`config.mk`:
```
export PLATFORM = ihp-sg13g2
export DESIGN_NAME = spi_adc_sampler_flat
export DESIGN_NICKNAME = d
export VERILOG_FILES = /design/src/rtl/spi_adc_sampler_pkg.sv /design/src/rtl/spi_adc_sampler_if.sv /design/src/rtl/spi_adc_sampler_sclk_gen.sv /design/src/rtl/spi_adc_sampler.sv /design/src/flat_wrapper.sv
export SDC_FILE = /design/constraint.sdc
export NUM_CORES = 1
export LEC_CHECK = 0
export BUFFER_PORTS_ARGS = -buffer_cell sg13g2_buf_1
export CELL_PAD_IN_SITES_DETAIL_PLACEMENT = 2
export CELL_PAD_IN_SITES_GLOBAL_PLACEMENT = 2
export CORE_MARGIN = 20
export CORE_UTILIZATION = 43
export DETAILED_ROUTE_END_ITERATION = 16
export PLACE_DENSITY_LB_ADDON = 0.1
export SLEW_MARGIN = 20
export SYNTH_ARGS = -nofsm -noshare
export SYNTH_HDL_FRONTEND = slang
export SYNTH_SLANG_ARGS = --single-unit
export TNS_END_PERCENT = 1
```
`constraint.sdc`:
```
create_clock -name clk -period 2.2 [get_ports clk]
set_clock_uncertainty 0.1 [all_clocks]
set_input_delay 0.11 -clock clk [delete_from_list [all_inputs] [get_ports clk]]
set_output_delay 0.11 -clock clk [all_outputs]
set_load 0.02 [all_outputs]
```
`src/rtl/spi_adc_sampler_pkg.sv`:
```
// Shared types, width helpers and parameter checks for the SPI ADC sampler.
package spi_adc_pkg;

    // Frame sequencer states
    typedef logic [1:0] state_t;
    localparam state_t ST_IDLE  = 2'd0;
    localparam state_t ST_LEAD  = 2'd1;
    localparam state_t ST_SHIFT = 2'd2;
    localparam state_t ST_TAIL  = 2'd3;

    // Bits needed to hold the values 0..n-1 (at least one bit)
    function automatic int cnt_w(input int unsigned n);
        return (n < 2) ? 1 : $clog2(n);
    endfunction

    // Width of the clk-cycles-per-half-period counter
    function automatic int div_cnt_w(input int unsigned clk_div_half);
        return cnt_w(clk_div_half);
    endfunction

    // Width of the bit counter, which must reach FRAME_BITS without wrapping
    function automatic int bit_cnt_w(input int unsigned frame_bits);
        return cnt_w(frame_bits + 1);
    endfunction

    // Legal parameter combinations
    function automatic bit params_ok(input int unsigned clk_div_half,
                                     input int unsigned frame_bits,
                                     input int unsigned lead_bits,
                                     input int unsigned data_w,
                                     input int unsigned repeat_gap);
        return (clk_div_half >= 2) && (frame_bits >= 2) && (frame_bits <= 32) &&
               (data_w >= 1) && (lead_bits + data_w <= frame_bits) &&
               (repeat_gap >= 1);
    endfunction

endpackage

```
`src/rtl/spi_adc_sampler_if.sv`:
```
// SPI pins plus the valid/ready sample stream of the ADC sampler.
interface spi_adc_sampler_if #(
    parameter int unsigned DATA_W = 12
);
    logic              cs_n;
    logic              sclk;
    logic              sdata;
    logic [DATA_W-1:0] data;
    logic              data_valid;
    logic              data_ready;
    logic              overrun;

    // Sampler side: drives the SPI bus and produces samples
    modport master (
        output cs_n, sclk, data, data_valid, overrun,
        input  sdata, data_ready
    );

    // ADC plus consumer side
    modport slave (
        input  cs_n, sclk, data, data_valid, overrun,
        output sdata, data_ready
    );
endinterface

```
`src/rtl/spi_adc_sampler_sclk_gen.sv`:
```
// Half-period timer and serial clock generator for the SPI ADC sampler.
// The timer runs whenever en is high; sclk only toggles while tog_en is high,
// so the same timer also paces the cs_n setup and hold phases.
module spi_sclk_gen
    import spi_adc_pkg::*;
#(
    parameter int unsigned CLK_DIV_HALF = 12
) (
    input  logic clk,
    input  logic rst,
    input  logic en,
    input  logic tog_en,
    output logic sclk,
    output logic tick_c,
    output logic fall_stb_c,
    output logic rise_stb_c
);

    localparam int unsigned HC_W = div_cnt_w(CLK_DIV_HALF);
    localparam logic [HC_W-1:0] HC_MAX = HC_W'(CLK_DIV_HALF - 1);

    logic [HC_W-1:0] hc_q;

    // End of a half-period and the sclk edge it produces on this clk edge
    assign tick_c     = en && (hc_q == HC_MAX);
    assign fall_stb_c = tick_c && tog_en && sclk;
    assign rise_stb_c = tick_c && tog_en && !sclk;

    // Half-period counter and sclk register; sclk idles high
    always_ff @(posedge clk) begin
        if (rst) begin
            hc_q <= '0;
            sclk <= 1'b1;
        end else begin
            if (!en || tick_c) begin
                hc_q <= '0;
            end else begin
                hc_q <= hc_q + 1'b1;
            end
            if (!en) begin
                sclk <= 1'b1;
            end else if (fall_stb_c || rise_stb_c) begin
                sclk <= ~sclk;
            end
        end
    end

endmodule

```
`src/rtl/spi_adc_sampler.sv`:
```
// SPI master reading serial ADC frames into a valid/ready sample register.
// Optional free-running mode: define SPI_ADC_AUTO_REPEAT_EN to add the auto_en
// port, which restarts a frame REPEAT_GAP clks after each cs_n rise.
module spi_adc_sampler
    import spi_adc_pkg::*;
#(
    parameter int unsigned CLK_DIV_HALF = 12,
    parameter int unsigned FRAME_BITS   = 16,
    parameter int unsigned LEAD_BITS    = 4,
    parameter int unsigned DATA_W       = 12,
    parameter int unsigned REPEAT_GAP   = 20
) (
    input  logic               clk,
    input  logic               rst,
    input  logic               start,
`ifdef SPI_ADC_AUTO_REPEAT_EN
    input  logic               auto_en,
`endif
    output logic               busy,
    spi_adc_sampler_if.master  bus
);

    localparam int unsigned BC_W = bit_cnt_w(FRAME_BITS);
    localparam logic [BC_W-1:0] BC_LAST = BC_W'(FRAME_BITS - 1);
    localparam logic [BC_W-1:0] BC_LO   = BC_W'(LEAD_BITS);
    localparam logic [BC_W-1:0] BC_HI   = BC_W'(LEAD_BITS + DATA_W);

    // Reject illegal configurations at elaboration
    if (!params_ok(CLK_DIV_HALF, FRAME_BITS, LEAD_BITS, DATA_W, REPEAT_GAP)) begin : g_param_check
        $error("spi_adc_sampler: illegal parameter combination");
    end

    state_t            state_q, state_d;
    logic              cs_n_q, cs_n_d;
    logic              busy_q, busy_d;
    logic [BC_W-1:0]   bit_cnt_q, bit_cnt_d;
    logic [DATA_W-1:0] shreg_q, shreg_d;
    logic [DATA_W-1:0] data_q, data_d;
    logic              valid_q, valid_d;
    logic              overrun_q, overrun_d;
    logic              load_c;
    logic              auto_fire_c;
    logic              tick_c, fall_stb_c, rise_stb_c;
    logic              in_window_c;

    spi_sclk_gen #(
        .CLK_DIV_HALF (CLK_DIV_HALF)
    ) u_sclk_gen (
        .clk        (clk),
        .rst        (rst),
        .en         (state_q != ST_IDLE),
        .tog_en     ((state_q == ST_LEAD) || (state_q == ST_SHIFT)),
        .sclk       (bus.sclk),
        .tick_c     (tick_c),
        .fall_stb_c (fall_stb_c),
        .rise_stb_c (rise_stb_c)
    );

`ifdef SPI_ADC_AUTO_REPEAT_EN
    localparam int unsigned GAP_W = cnt_w(REPEAT_GAP);
    localparam logic [GAP_W-1:0] GAP_MAX = GAP_W'(REPEAT_GAP - 1);

    logic [GAP_W-1:0] gap_q, gap_d;

    assign auto_fire_c = auto_en && (gap_q == GAP_MAX);

    // Idle-gap counter: restarts at each cs_n rise, saturates at the gap length
    always_comb begin
        gap_d = gap_q;
        if (load_c) begin
            gap_d = '0;
        end else if ((state_q == ST_IDLE) && (gap_q != GAP_MAX)) begin
            gap_d = gap_q + 1'b1;
        end
    end

    // Idle-gap counter register
    always_ff @(posedge clk) begin
        if (rst) begin
            gap_q <= '0;
        end else begin
            gap_q <= gap_d;
        end
    end
`else
    assign auto_fire_c = 1'b0;
`endif

    assign in_window_c = (bit_cnt_q >= BC_LO) && (bit_cnt_q < BC_HI);

    // Frame sequencer, shift register and output handshake next-state logic
    always_comb begin
        state_d   = state_q;
        cs_n_d    = cs_n_q;
        busy_d    = busy_q;
        bit_cnt_d = bit_cnt_q;
        shreg_d   = shreg_q;
        data_d    = data_q;
        valid_d   = valid_q;
        overrun_d = 1'b0;
        load_c    = 1'b0;

        case (state_q)
            ST_IDLE: begin
                if (start || auto_fire_c) begin
                    state_d   = ST_LEAD;
                    cs_n_d    = 1'b0;
                    busy_d    = 1'b1;
                    bit_cnt_d = '0;
                end
            end
            ST_LEAD: begin
                if (fall_stb_c) begin
                    state_d = ST_SHIFT;
                end
            end
            ST_SHIFT: begin
                if (rise_stb_c) begin
                    if (in_window_c) begin
                        shreg_d = DATA_W'({shreg_q, bus.sdata});
                    end
                    bit_cnt_d = bit_cnt_q + 1'b1;
                    if (bit_cnt_q == BC_LAST) begin
                        state_d = ST_TAIL;
                    end
                end
            end
            ST_TAIL: begin
                if (tick_c) begin
                    state_d = ST_IDLE;
                    cs_n_d  = 1'b1;
                    busy_d  = 1'b0;
                    load_c  = 1'b1;
                end
            end
            default: begin
                state_d = ST_IDLE;
            end
        endcase

        // A new sample always wins over a same-edge consume
        if (load_c) begin
            data_d    = shreg_q;
            valid_d   = 1'b1;
            overrun_d = valid_q && !bus.data_ready;
        end else if (valid_q && bus.data_ready) begin
            valid_d = 1'b0;
        end
    end

    // State and output registers; reset aborts any frame in flight
    always_ff @(posedge clk) begin
        if (rst) begin
            state_q   <= ST_IDLE;
            cs_n_q    <= 1'b1;
            busy_q    <= 1'b0;
            bit_cnt_q <= '0;
            shreg_q   <= '0;
            data_q    <= '0;
            valid_q   <= 1'b0;
            overrun_q <= 1'b0;
        end else begin
            state_q   <= state_d;
            cs_n_q    <= cs_n_d;
            busy_q    <= busy_d;
            bit_cnt_q <= bit_cnt_d;
            shreg_q   <= shreg_d;
            data_q    <= data_d;
            valid_q   <= valid_d;
            overrun_q <= overrun_d;
        end
    end

    assign bus.cs_n       = cs_n_q;
    assign bus.data       = data_q;
    assign bus.data_valid = valid_q;
    assign bus.overrun    = overrun_q;
    assign busy           = busy_q;

endmodule
```
`src/flat_wrapper.sv`:
```
// flat-port wrapper written by rule: the top's interface ports become plain ports
module spi_adc_sampler_flat import spi_adc_pkg::*;
#(
    parameter int unsigned CLK_DIV_HALF = 12,
    parameter int unsigned FRAME_BITS   = 16,
    parameter int unsigned LEAD_BITS    = 4,
    parameter int unsigned DATA_W       = 12,
    parameter int unsigned REPEAT_GAP   = 20
)
  (clk, rst, start, busy, bus_cs_n, bus_sclk, bus_data, bus_data_valid, bus_overrun, bus_sdata, bus_data_ready);
  spi_adc_sampler_if #(.DATA_W(DATA_W)) bus_i ();
  input  logic clk;
  input  logic rst;
  input  logic start;
  output logic busy;
  output wire logic [$bits(bus_i.cs_n)-1:0] bus_cs_n;
  output wire logic [$bits(bus_i.sclk)-1:0] bus_sclk;
  output wire logic [$bits(bus_i.data)-1:0] bus_data;
  output wire logic [$bits(bus_i.data_valid)-1:0] bus_data_valid;
  output wire logic [$bits(bus_i.overrun)-1:0] bus_overrun;
  input wire logic [$bits(bus_i.sdata)-1:0] bus_sdata;
  input wire logic [$bits(bus_i.data_ready)-1:0] bus_data_ready;
  assign bus_cs_n = bus_i.cs_n;
  assign bus_sclk = bus_i.sclk;
  assign bus_data = bus_i.data;
  assign bus_data_valid = bus_i.data_valid;
  assign bus_overrun = bus_i.overrun;
  assign bus_i.sdata = bus_sdata;
  assign bus_i.data_ready = bus_data_ready;
  spi_adc_sampler #(.CLK_DIV_HALF(CLK_DIV_HALF), .FRAME_BITS(FRAME_BITS), .LEAD_BITS(LEAD_BITS), .DATA_W(DATA_W), .REPEAT_GAP(REPEAT_GAP)) u_core (.clk(clk), .rst(rst), .start(start), .busy(busy), .bus(bus_i));
endmodule
```
# [Word-level counts from Yosys, hierarchy flattened]
# Index checks and enable logic that the tools add are counted.
# W data, S select, Z words.
[word_totals] ff_bits=40 input_bits=5 output_inout_bits=17 wordCells=71
[classes] addsub=2 magnitude_cmp=2 n_eq_ne=10 mux=19 bitwise=3 reduce_logical=25
[op_table] cell="$mux W2" n=5
[op_table] cell="$mux W5" n=2
[op_table] cell="$ne A2 B2 Y1 const B" n=5
[op_table] cell="$pmux W5 S2" n=1
[op_table] cell="$reduce_and A3 Y1" n=3
[op_table] cell="$mux W1" n=8
[op_table] cell="$pmux W2 S4" n=1
[op_table] cell="$reduce_bool A2 Y1" n=4
[op_table] cell="$logic_and A1 B1 Y1" n=7
[op_table] cell="$reduce_or A2 Y1" n=3
[op_table] cell="$add A5 B1 Y5 const B" n=1
[op_table] cell="$eq A5 B4 Y1 const B" n=1
[op_table] cell="$ge A5 B3 Y1 const B" n=1
[op_table] cell="$lt A5 B5 Y1 const B" n=1
[op_table] cell="$reduce_and A5 Y1" n=1
[op_table] cell="$add A4 B1 Y4 const B" n=1
[op_table] cell="$eq A2 B2 Y1 const B" n=2
[op_table] cell="$eq A4 B4 Y1 const B" n=1
[op_table] cell="$pmux W1 S2" n=2
[op_table] cell="$logic_not A1 Y1" n=3
[op_table] cell="$logic_or A1 B1 Y1" n=3
[op_table] cell="$not A1 Y1" n=3
[op_table] cell="$eq A2 B1 Y1 const B" n=1
[op_table] cell="$logic_not A2 Y1" n=1

# [Depth between registers and ports, before layout]
# Gate-level depths: netlist of the first run.
[logic_depth] depth_word=6 depth_mapped=6 mapped_depth_nobuf=4

# [Hierarchy]
# From an unflattened synthesis of the first run, not the netlist that was laid out.
[hier_totals] hier_cells=184 area_unflattened_um2=3408.7
[modules_own_cells] module="spi_adc_sampler" instances=1 cells_each=157 area_each_um2=2940.6 seq_area_each_um2=1714.6
[modules_own_cells] module="spi_sclk_gen" instances=1 cells_each=27 area_each_um2=468.1 seq_area_each_um2=244.9

# [Least setup slack after synthesis of the first run]
# OpenSTA, ideal clock, no wires.
[synth_timing] path_type="register -> register" startpoint="register u_core.state_q[0]" endpoint="register u_core.shreg_q[10]" setup_time_ns=0.122 arrival_time_ns=0.918 required_time_ns=1.978 slack_ns=1.060 stages_incl_launch_ff=7 n_path_buf=2 period_less_slack_ns=1.140 path_cell_list="dfrbpq_1 > buf_4 > nand2b_2 > or4_1 > nor2_2 > buf_8 > mux2_1"
[synth_via] elab_chain_cells=5 elab_cells_between_ends=8 cone_classes="eq/ne (2); reduce/logical (6)"
[synth_rtl] item="start, declared" line="spi_adc_sampler.sv:33" rtl="state_t state_q, state_d;"
[synth_rtl] item="start signal, assigned" line="spi_adc_sampler.sv:163" rtl="state_q <= state_d;"
[synth_rtl] item="$eq A2 B1 Y1 (tied with other cells)" line="spi_adc_sampler.sv:52" rtl=".tog_en ((state_q == ST_LEAD) || (state_q == ST_SHIFT)),"
[synth_rtl] item="$logic_or A1 B1 Y1 or $logic_and A1 B1 Y1 (tied branches)" line="spi_adc_sampler.sv:52, spi_adc_sampler_sclk_gen.sv:25"
[synth_rtl] item="$logic_and A1 B1 Y1 (2 in a row)" line="spi_adc_sampler_sclk_gen.sv:27" rtl="assign rise_stb_c = tick_c && tog_en && !sclk;"
[synth_rtl] item="$reduce_and A3 Y1 (no line) (*)"
[synth_rtl] item="end signal, assigned" line="spi_adc_sampler.sv:167" rtl="shreg_q <= shreg_d;"
[synth_rtl] item="end, declared" line="spi_adc_sampler.sv:37" rtl="logic [DATA_W-1:0] shreg_q, shreg_d;"
# Mark *: on every way between the ends. The rest lies on a longest branch, timed or not.
# A chain may end at the register's enable or synchronous reset.

# [Final worst setup path of the first run]
[layout_timing] startpoint="register u_core.u_sclk_gen.hc_q[0]" endpoint="register u_core.shreg_q[9]"
[layout_via] elab_chain_cells=5
[layout_rtl] item="start, declared" line="spi_adc_sampler_sclk_gen.sv:22" rtl="logic [HC_W-1:0] hc_q;"
[layout_rtl] item="start signal, assigned" line="spi_adc_sampler_sclk_gen.sv:38" rtl="hc_q <= hc_q + 1'b1;"
[layout_rtl] item="$eq A4 B4 Y1" line="spi_adc_sampler_sclk_gen.sv:25" rtl="assign tick_c = en && (hc_q == HC_MAX);"
[layout_rtl] item="$logic_and A1 B1 Y1" line="spi_adc_sampler_sclk_gen.sv:25"
[layout_rtl] item="$logic_and A1 B1 Y1 (2 in a row)" line="spi_adc_sampler_sclk_gen.sv:27"
[layout_rtl] item="$reduce_and A3 Y1 (no line)"
# No other way between the ends.

==> results of run 1 <==
[report_power, final]
part | internal [mW] | switching, mW
Clock | 0.150 | 0.156
Sequential | 0.984 | 0.00219
Combinational | 0.0134 | 0.0280
Total | 1.15 | 0.186
[routing by layer]
metal	part of all wire [%]	vias to the layer above	global-route usage (%)
Metal1	-	748	-
Metal2	56	625	15.22
Metal3	42	16	8.910
Metal4	1.4	0	0
Metal5	0	-	0
[area by class of cell]
type	instances	area, um2	share of cell area (%)
clock buffer	9	130.6	3.312
inverter	4	21.77	0.5520
multi-input combinational	127	1285	32.57
sequential	40	1960	49.68
tie	40	290.3	7.360
timing repair buffer	33	257.6	6.532
[stage by stage]
step	util, %	hold WS (ns)	worst slack, ns
floorplan	-	0.1326	1.060
global placement	51.48	0.1728	0.7950
detailed placement	51.48	0.1865	0.6818
CTS	53.71	0.02203	0.6592
global route	53.71	0.04073	0.5717
finish	53.71	0.02555	0.6845
[sequential cells by signal (all words and copies together), names as in the netlist]
name and count:
u_core.bus.overrun 1, u_core.bus.data_valid 1, u_core.bit_cnt_q 5, u_core.bus.data 12, u_core.bus.cs_n 1, u_core.busy 1
u_core.shreg_q 12, u_core.u_sclk_gen.hc_q 4, u_core.state_q 2, u_core.u_sclk_gen.sclk 1
[what timing repair did]
| action | in CTS | in global routing |
|---|---|---|
| resized for setup | 0 | 0 |
| hold endpoints to repair | 2 | 0 |
| setup buffers | 0 | 0 |
| hold buffers | 2 | 0 |
[layout by cell type (no fill, tap or decap), types with 3 or more instances in the layout]
cell and instances:
inv_1 4, nor2_1 4, nor2b_1 16, or4_1 3
a22oi_1 3, xnor2_1 3, tiehi 40, o21ai_1 4
nand2_1 31, nand2b_1 7, buf_1 31, nand3_1 3
mux2_1 13, dfrbpq_1 40, nor3_1 4, a21oi_1 21
buf_4 9
[worst min path at each step]
stage	startpoint	endpoint	slack [ns]	cells after the start
final	start	u_core.busy	0.03	3
after detailed placement	u_core.bus.data_valid	u_core.bus.overrun	0.19	2
after global placement	u_core.busy	u_core.busy	0.17	2
after floorplan	start	u_core.busy	0.13	2
after global routing	start	u_core.busy	0.04	3
after CTS	start	u_core.busy	0.02	3
[tightest hold or removal path, stage by stage]
cell	delay, ns
buf_1	0.09
a21oi_1	0.08
nor3_1	0.03
[kinds of logic (layout without fill, tap and decap cells)]
logic type	Yosys count	count (layout)
other	1	40
AO/OA/AOI/OAI	30	30
flip-flops	40	40
XOR/XNOR	3	3
buffers and inverters	14	46
multiplexers	13	13
AND/OR/NAND/NOR	81	81
==> results.json, run 1 <==
{
  "cts_root_buf": "buf_4",
  "synthCells": 182,
  "grt_pass1_wl_um": 10440,
  "grt_usage_pct": 5.843,
  "r2r_cells": 5,
  "nets": 260,
  "cp-end-kind": "register",
  "yosysWarnings": 1,
  "diodes": 0,
  "dpl_cell_area_mm2": 0.003781,
  "cts_buffer_depth": 2,
  "crit_start": "u_core.u_sclk_gen.hc_q[0]",
  "max_freq_mhz": 659.8,
  "slowest_stage": "or4_1",
  "synthDominantCellAreaShare_pct": 58.10,
  "cts_htree_levels": 3,
  "synth_ff_type": "dfrbpq_1",
  "final-max-slew-violation-count": 0,
  "syn_avg_cell_area_um2": 18.53,
  "synth-xor-area-share_pct": 1.291,
  "worst_setup_path_start_kind": "register",
  "initial_utilization_pct": 45.92,
  "p_per_area_mw_per_mm2": 338.0,
  "status": "completed",
  "yosysSeqAreaShare_pct": 58.10,
  "synth_area_leaders": "dfrbpq_1 (58%), mux2_1 (7.0%), nand2_1 (6.7%)",
  "drtPass1Iterations": 4,
  "grt_antenna_before_repair": 0,
  "max_stage_delay_ns": 0.31,
  "critical_path_depth": 5,
  "finalNonFillerCells": 253,
  "area_growth_pct": 16.94,
  "critical_path.max_fanout": 7,
  "n_tap_cell": 0,
  "detail-route-antenna-nets": 0,
  "syn_area_mm2": 0.003373,
  "r2r-start": "u_core.u_sclk_gen.hc_q[0]",
  "clk_pin_slew_ns": 0.04,
  "r2r_end": "u_core.shreg_q[9]",
  "worst-path-buf-inv": 1,
  "hpwl_um": 5001,
  "wl_metal3_um": 2707,
  "metal4_length_um": 88,
  "setup_viol": 0,
  "grt_setup_unrepaired": "no",
  "io_pins": 22,
  "fillers": 462,
  "maxSlewHeadroom_pct": 82.88,
  "vias": 1389,
  "grt_max_degree": 9,
  "die_x_um": 128.6,
  "arrival_ns": 1.52,
  "synthTopCellsByCount": "dfrbpq_1 (40), nand2_1 (31), a21oi_1 (21)",
  "crit_family": "simple AND/OR/NAND/NOR gates",
  "first_iter_violations": 57,
  "wirelength_um": 6426,
  "synthSimpleGateAreaFrac_pct": 21.36,
  "ys_seq_elements": 40,
  "io_buffers": 21,
  "synth_compound_area_share_pct": 8.442,
  "coreArea_mm2": 0.007345,
  "chipHeight_um": 128.6,
  "grt_overflow_total": 0,
  "drv_fanout": 0,
  "p_leak_nw": 219.3,
  "place_inst": 242,
  "clkLatencyLatePin_ns": 0.22,
  "muxShareOfSynthArea_pct": 6.993,
  "synth_comb_area_leader": "simple AND/OR/NAND/NOR gates",
  "vdd_drop_max_v": 0.001888,
  "drv_cap": 0,
  "fin_area_mm2": 0.003945,
  "rrSetupSlack_ns": 0.68,
  "drt-metal2-wl_um": 3629,
  "crit_chain": "nand2_1 > or4_1 > nor2_2 > buf_1 > mux2_1",
  "synth_largest_area_cell": "dfrbpq_1",
  "avgRoutedWirePerCell_um": 25.40,
  "vias_per_cell": 5.490,
  "yosysMostFrequentCell": "dfrbpq_1",
  "synth_cell_types": 29,
  "rows": 22,
  "cts_tree": "built",
  "dieArea_mm2": 0.01653,
  "gp_congestion": 0.4637,
  "total_power_mw": 1.333,
  "finalHoldViolCount": 0,
  "worstSetupPathType": "reg2reg",
  "drc": 0,
  "period_share_pct": 68.89,
  "fin_crit_ns": 1.516,
  "crit_required_ns": 2.20,
  "setup_tns_ns": 0,
  "clkSinkCount": 40,
  "hold_path.class": "in2reg",
  "tightest_slew_ns": 0.4294,
  "crit_path_end": "u_core.shreg_q[9]",
  "numCtsBuffers": 9,
  "grt_pass1_vias": 1634,
  "drive_gt1_share_pct": 4.348
}
Note: power is estimated with default switching activity, not from simulation.
==> run 2, diff against run 1 <==
--- a/config.mk
+++ b/config.mk
@@ -5,11 +5,12 @@
 export SDC_FILE = /design/constraint.sdc
 export NUM_CORES = 1
 export LEC_CHECK = 0
+export ABC_AREA = 1
 export BUFFER_PORTS_ARGS = -buffer_cell sg13g2_buf_1
 export CELL_PAD_IN_SITES_DETAIL_PLACEMENT = 2
 export CELL_PAD_IN_SITES_GLOBAL_PLACEMENT = 2
 export CORE_MARGIN = 20
-export CORE_UTILIZATION = 43
+export CORE_UTILIZATION = 35
 export DETAILED_ROUTE_END_ITERATION = 16
 export PLACE_DENSITY_LB_ADDON = 0.1
 export SLEW_MARGIN = 20
==> constraint.sdc (replaced) <==
create_clock -name clk -period 1.3 [get_ports clk]
set_clock_uncertainty 0.1 [all_clocks]
set_input_delay 0.065 -clock clk [delete_from_list [all_inputs] [get_ports clk]]
set_output_delay 0.065 -clock clk [all_outputs]
set_load 0.02 [all_outputs]
==> run 2 against run 1 <==
Effect of this change: hold slack better by 0.043 ns; non-clock buffer count up 16; area after synthesis grew 1.5%; wire length fell by 4.2%; clock-buffer cell count did not move; utilization decreased by 8.6 points; clock power up 74%; synthesized cell count increased by 13%; first-iteration DRC count down 30%; critical path depth rose by 5; via count up 6.0%; setup slack worse by 0.64 ns; highest routed layer unchanged.
==> results.json, run 2 <==
{
  "timing.hold.ws_ns": 0.06824,
  "grt_antenna_before_repair": 0,
  "p_leak_nw": 324.9,
  "p_int_mw": 2.099,
  "rrSetupSlack_ns": 0.05,
  "chipHeight_um": 138.9,
  "worst_setup_path_start_kind": "register",
  "critical_path.max_fanout": 7,
  "p_per_area_mw_per_mm2": 625.3,
  "final-max-slew-violation-count": 0,
  "synthCells": 206,
  "grt_usage_pct": 4.641,
  "wl_metal3_um": 2707,
  "maxSlewHeadroom_pct": 90.81,
  "tightest_slew_ns": 0.2305,
  "gp_congestion": 0.4910,
  "swShare_pct": 19.91,
  "grt_max_degree": 9,
  "numCtsBuffers": 9,
  "hold_start": "start",
  "slowest_stage": "dfrbpq_2",
  "r2r_cells": 10,
  "max_stage_delay_ns": 0.20,
  "finalHoldViolCount": 0,
  "metal4_length_um": 4,
  "period_share_pct": 96.43,
  "vias_per_cell": 4.956,
  "max_freq_mhz": 797.7,
  "fin_crit_ns": 1.254,
  "ys_seq_elements": 40,
  "nets": 304,
  "synth_cell_types": 23,
  "cp-end-kind": "register",
  "power.clock.fraction_pct": 20.3,
  "status": "completed",
  "initial_utilization_pct": 36.80,
  "hold_path.class": "in2reg",
  "cpMostUsedCell": "nand2_2",
  "drv_cap": 0,
  "grt_pass1_wl_um": 10020,
  "dieArea_mm2": 0.01929,
  "drtPass1Iterations": 3,
  "final_cell_mix": "buf_1 (40), tiehi (40), dfrbpq_1 (39), inv_1 (28), nor2_1 (25)",
  "grt_setup_unrepaired": "yes",
  "area_growth_pct": 22.48,
  "drt-metal2-wl_um": 3445,
  "io_buffers": 21,
  "yosysSeqAreaShare_pct": 57.26,
  "synth_largest_area_cell": "dfrbpq_1",
  "synth_area_leaders": "dfrbpq_1 (57%), o21ai_1 (5.6%), nor2_1 (5.5%)",
  "clkSinkCount": 40,
  "yosysMostFrequentCell": "dfrbpq_1",
  "cts_root_buf": "buf_4",
  "detail-route-antenna-nets": 0,
  "vdd_drop_max_v": 0.007060,
  "grt_pass1_vias": 1650,
  "drv_fanout": 0,
  "drc": 0,
  "syn_avg_cell_area_um2": 16.61,
  "hpwl_um": 4712,
  "cts_buffer_depth": 2,
  "total_power_mw": 2.621,
  "coreArea_mm2": 0.009299,
  "grt_overflow_total": 0,
  "p_seq_share_pct": 68.0,
  "r2r_end": "u_core.shreg_q[5]",
  "n_tap_cell": 0,
  "final_util_pct": 45.07,
  "clkLatencyLatePin_ns": 0.23,
  "combPwrFrac_pct": 11.7,
  "r2r-start": "u_core.u_sclk_gen.hc_q[0]",
  "switching_power_uw": 521.9,
  "dp_worst_setup_slack_ns": 0.04470,
  "avgRoutedWirePerCell_um": 20.73,
  "crit_required_ns": 1.31,
  "first_iter_violations": 40,
  "synth_ff_type": "dfrbpq_1",
  "crit_chain": "nand2_2 > nor2b_2 > nand2_2 > nor3_2 > nand2_2 > buf_8 > buf_8 > nor2_2 > a21oi_2 > nor2_2",
  "setup_viol": 0,
  "cts_htree_levels": 3,
  "die_x_um": 138.9,
  "cts_tree": "built",
  "arrival_ns": 1.26,
  "hold_end": "u_core.busy",
  "synthDominantCellAreaShare_pct": 57.26,
  "syn_area_mm2": 0.003422,
  "worstSetupPathType": "reg2reg",
  "rows": 25,
  "layout_setup_ws_ns": 0.04642,
  "drive_gt1_share_pct": 17.17,
  "io_pins": 22,
  "holdPathStages": 5,
  "wirelength_um": 6157,
  "synthTopCellsByCount": "dfrbpq_1 (40), inv_1 (28), nor2_1 (26)",
  "diodes": 0,
  "fillers": 636,
  "setup_tns_ns": 0,
  "yosysWarnings": 1,
  "clk_pin_slew_ns": 0.04,
  "vias": 1472
}
## run 2: changes by cell type after synthesis, sizes merged, moves of 3 or more
cell / delta
a22oi: -3
buf: -4
inv: +26
mux2: -13
nand2: -9
nand2b: -7
nand3: +3
nor2: +38
nor2b: -14
nor3: +6
o21ai: +17
or4: -3
## run 2: layout make-up
cell class | count | area (um2) | area share (%)
Tie cell | 40 | 290.3 | 6.926
Timing Repair Buffer | 49 | 428.2 | 10.22
Sequential cell | 40 | 1961 | 46.80
Multi-Input combinational cell | 129 | 1210 | 28.87
Clock buffer | 9 | 130.6 | 3.117
Inverter | 30 | 170.6 | 4.069
## run 2: critical path, delay by kind of cell (launching register included)
kind	cells	cell delay, ns
AO/OA/AOI/OAI	1	0.04
buffers and inverters	2	0.19
flip-flops	1	0.20
AND/OR/NAND/NOR	7	0.61
## run 2: logic make-up after synthesis
| kind of cell | Yosys count | synth area share, % |
|---|---|---|
| and+or+nand+nor | 84 | 21.58 |
| AOI/OAI and AO/OA | 42 | 12.41 |
| DFF | 40 | 57.26 |
| buffers and inverters | 36 | 7.264 |
| xor gates and xnor gates | 3 | 1.273 |
| other | 1 | 0.2121 |
## run 2: what timing repair did
item	in CTS	in global routing
hold buffers	3	0
setup buffers	0	8
endpoints found under the hold margin	4	0
endpoints found under the setup margin	0	15
gates resized for setup	0	5
## run 2: per-stage QoR
stage               cells  cell area, um2
finish                297            4191
global placement      277            3915
detailed placement    277            3915
global route          297            4191
CTS                   289            4095
floorplan             245            3705
## run 2: power by group through the flow
| stage | registers (mW) | logic (mW) | clock network [mW] |
|---|---|---|---|
| finish | 1.78 | 0.308 | 0.531 |
| global route | 1.79 | 0.355 | 0.602 |
| CTS | 1.78 | 0.312 | 0.562 |
| detailed placement | 1.80 | 0.305 | 0 |
| global placement | 1.80 | 0.296 | 0 |
| floorplan | 1.80 | 0.207 | 0 |
## run 2: how the worst max path moves through the flow
stage	startpoint	to	slack, ns
6_report	u_core.u_sclk_gen.hc_q[0]	u_core.shreg_q[5]	0.05
5_1_grt	u_core.u_sclk_gen.hc_q[0]	u_core.shreg_q[5]	-0.04
4_1_cts	u_core.u_sclk_gen.hc_q[0]	u_core.shreg_q[9]	0.03
3_5_place_dp	u_core.u_sclk_gen.hc_q[0]	u_core.shreg_q[9]	0.04
3_3_place_gp	u_core.u_sclk_gen.hc_q[0]	u_core.shreg_q[11]	0.10
2_1_floorplan	u_core.u_sclk_gen.hc_q[0]	u_core.shreg_q[10]	0.15
## run 2: metal layers
| metal | up-vias | GRT usage, % | part of all wire, % |
|---|---|---|---|
| Metal1 | 829 | - | - |
| Metal2 | 639 | 11.62 | 56 |
| Metal3 | 4 | 7.452 | 44 |
| Metal4 | 0 | 0 | 0.065 |
| Metal5 | - | 0 | 0 |
==> run 3, diff against run 2 <==
--- a/config.mk
+++ b/config.mk
@@ -16,5 +16,6 @@
 export SLEW_MARGIN = 20
 export SYNTH_ARGS = -nofsm -noshare
 export SYNTH_HDL_FRONTEND = slang
+export SYNTH_HIERARCHICAL = 1
 export SYNTH_SLANG_ARGS = --single-unit
 export TNS_END_PERCENT = 1
==> run 3 against run 2 <==
Effect of this change: the flow now finishes with violations (setup timing); sequential cell count stayed put; setup slack worse by 0.11 ns; area after synthesis grew 0.90%.
==> results.json, run 3 <==
{
  "violations": "setup timing",
  "maxSlewHeadroom_pct": 89.74,
  "cts_htree_levels": 3,
  "hpwl_um": 4928,
  "grt_max_degree": 9,
  "final-max-slew-violation-count": 0,
  "io_pins": 22,
  "synthTopCellsByCount": "dfrbpq_1 (40), nor2_1 (36), inv_1 (29)",
  "final_cell_mix": "buf_1 (50), tiehi (40), dfrbpq_1 (38), nor2_1 (31), inv_1 (27)",
  "dp_worst_setup_slack_ns": -0.05473,
  "die_x_um": 139.3,
  "cts_buffer_depth": 2,
  "crit_required_ns": 1.31,
  "slowest_stage": "dfrbpq_2",
  "drc": 0,
  "area_growth_pct": 27.48,
  "metal4_length_um": 3,
  "synth_largest_area_cell": "dfrbpq_1",
  "final_util_pct": 47.11,
  "coreArea_mm2": 0.009344,
  "max_stage_delay_ns": 0.19,
  "detail-route-antenna-nets": 0,
  "syn_area_mm2": 0.003453,
  "nets": 325,
  "synth_cell_types": 25,
  "grt_usage_pct": 5.046,
  "hold_start": "rst",
  "grt_pass1_wl_um": 10760,
  "place_inst": 283,
  "top_usage_layer": "Metal2",
  "grt_antenna_before_repair": 0,
  "final_common_cell": "buf_1",
  "wirelength_um": 6654,
  "initial_utilization_pct": 36.95,
  "gp_congestion": 0.4730,
  "finalNonFillerCells": 318,
  "total_power_mw": 2.633,
  "synthDominantCellAreaShare_pct": 56.75,
  "grt_overflow_total": 0,
  "fillers": 632,
  "yosysWarnings": 5,
  "cp-end-kind": "register",
  "drtPass1Iterations": 4,
  "grt_pass1_vias": 1687,
  "drv_cap": 0,
  "avgRoutedWirePerCell_um": 20.92,
  "use_metal2_pct": 12.85,
  "r2r-start": "u_core/u_sclk_gen/hc_q[1]",
  "worst_setup_path_start_kind": "register",
  "first_iter_violations": 63,
  "fin_area_mm2": 0.004402,
  "period_share_pct": 104.7,
  "holdPathStages": 3,
  "synthCells": 211,
  "drive_gt1_share_pct": 18.55,
  "dpl_cell_area_mm2": 0.003955,
  "gr-usage-metal3_pct": 7.935,
  "crit_chain": "nand2_2 > nor3_2 > buf_1 > buf_2 > and2_1 > inv_2 > nor3_2 > nor2_1 > buf_2 > nand2_1 > o21ai_1",
  "finalHoldViolCount": 0,
  "diodes": 0,
  "layout_setup_ws_ns": -0.06152,
  "ff_latch_area_mm2": 0.001963,
  "drv_fanout": 0,
  "yosysMostFrequentCell": "dfrbpq_1",
  "p_per_area_mw_per_mm2": 598.2,
  "fin_crit_ns": 1.362,
  "max_freq_mhz": 734.5,
  "tightest_slew_ns": 0.2573,
  "ys_seq_elements": 40,
  "status": "finished with violations",
  "clkLatencyLatePin_ns": 0.23,
  "multi_input_area_mm2": 0.001243,
  "vdd_drop_max_v": 0.004539,
  "chipHeight_um": 139.3,
  "syn_avg_cell_area_um2": 16.36,
  "io_buffers": 21,
  "critical_path.max_fanout": 8,
  "vias": 1511,
  "synth_ff_type": "dfrbpq_1",
  "crit_start": "u_core/u_sclk_gen/hc_q[1]",
  "setup_viol": 28,
  "worstSetupPathType": "reg2reg",
  "dieArea_mm2": 0.01941,
  "wl_metal3_um": 3064,
  "clk_pin_slew_ns": 0.04,
  "grt_setup_unrepaired": "yes",
  "clkSinkCount": 40,
  "numCtsBuffers": 9,
  "hold_path.class": "in2reg",
  "cts_root_buf": "buf_4",
  "n_tap_cell": 0,
  "cts_tree": "built",
  "vias_per_cell": 4.752,
  "rows": 25,
  "metal4_usage_pct": 0,
  "synth_area_leaders": "dfrbpq_1 (57%), nor2_1 (7.6%), nand2_1 (5.7%)",
  "arrival_ns": 1.38,
  "p_leak_nw": 318.5,
  "drt-metal2-wl_um": 3586,
  "r2r_cells": 11,
  "yosysSeqAreaShare_pct": 56.75
}
[run 3: cell count changes after synthesis, sizes merged]
cell    before  now
and2         0    2
nand2       22   33
inv         30   33
o21ai       21   16
nor3        10   19
xor2         1    2
tiehi        1    2
a21oi       21    9
nand2b       1    2
nand4        0    1
nand3        6    4
nand3b       0    1
nor2        43   37
[run 3: layer usage]
metal   share of wire (%)  up-vias
Metal5                  0        -
Metal4              0.045        0
Metal1                  -      866
Metal2                 54      643
Metal3                 46        2
[run 3: logic make-up (layout without fill, tap and decap cells)]
group,after synthesis,after routing,synth area share (%)
and+or+nand+nor,101,101,26.27
other,2,40,0.4204
AOI/OAI and AO/OA,25,25,6.569
xor gates and xnor gates,4,4,1.682
DFF,40,40,56.75
buffers and inverters,39,108,8.303
[run 3: final timing paths]
kind / end / slack [ns]
max: u_core/bus.data[7] / -0.06
min: u_core/bus.overrun / 0.07
max reg2reg: u_core/bus.data[7] / -0.06
min reg2reg: u_core/bus.data[5] / 0.19
[run 3: critical path: cells and delay by family (launching register included)]
kind / cells / cell delay [ns]
flip-flops: 1 / 0.19
AND/OR/NAND/NOR: 6 / 0.57
buffers and inverters: 4 / 0.36
AO/OA/AOI/OAI: 1 / 0.05
[run 3: power breakdown]
group	internal [mW]	total, mW	switching [mW]
clock network	0.253	0.525	0.272
registers	1.73	1.75	0.0206
logic	0.115	0.360	0.245
total	2.10	2.63	0.537
[run 3: per-stage QoR]
| stage | hold slack, ns | TNS [ns] |
|---|---|---|
| finish | 0.06943 | -1.256 |
| global route | 0.09381 | -4.733 |
| CTS | 0.07459 | -0.009736 |
| detailed placement | 0.1624 | -0.3092 |
| global placement | 0.1569 | -0.01215 |
| floorplan | 0.08790 | 0 |
[run 3: timing repair]
| item | in CTS | in global routing |
|---|---|---|
| hold endpoints to repair | 5 | 0 |
| resized for setup | 7 | 17 |
| pin swaps | 6 | 5 |
| setup endpoints to repair | 19 | 31 |
| setup buffers | 20 | 4 |
| hold buffers | 4 | 0 |
[run 3: final cells by class]
type	instances	share of cell area, %
flip-flops and latches	40	44.60
multi-input cells	130	28.24
repair buffers	66	13.11
tie cells	40	6.595
inverters	33	4.493
clock buffers	9	2.968
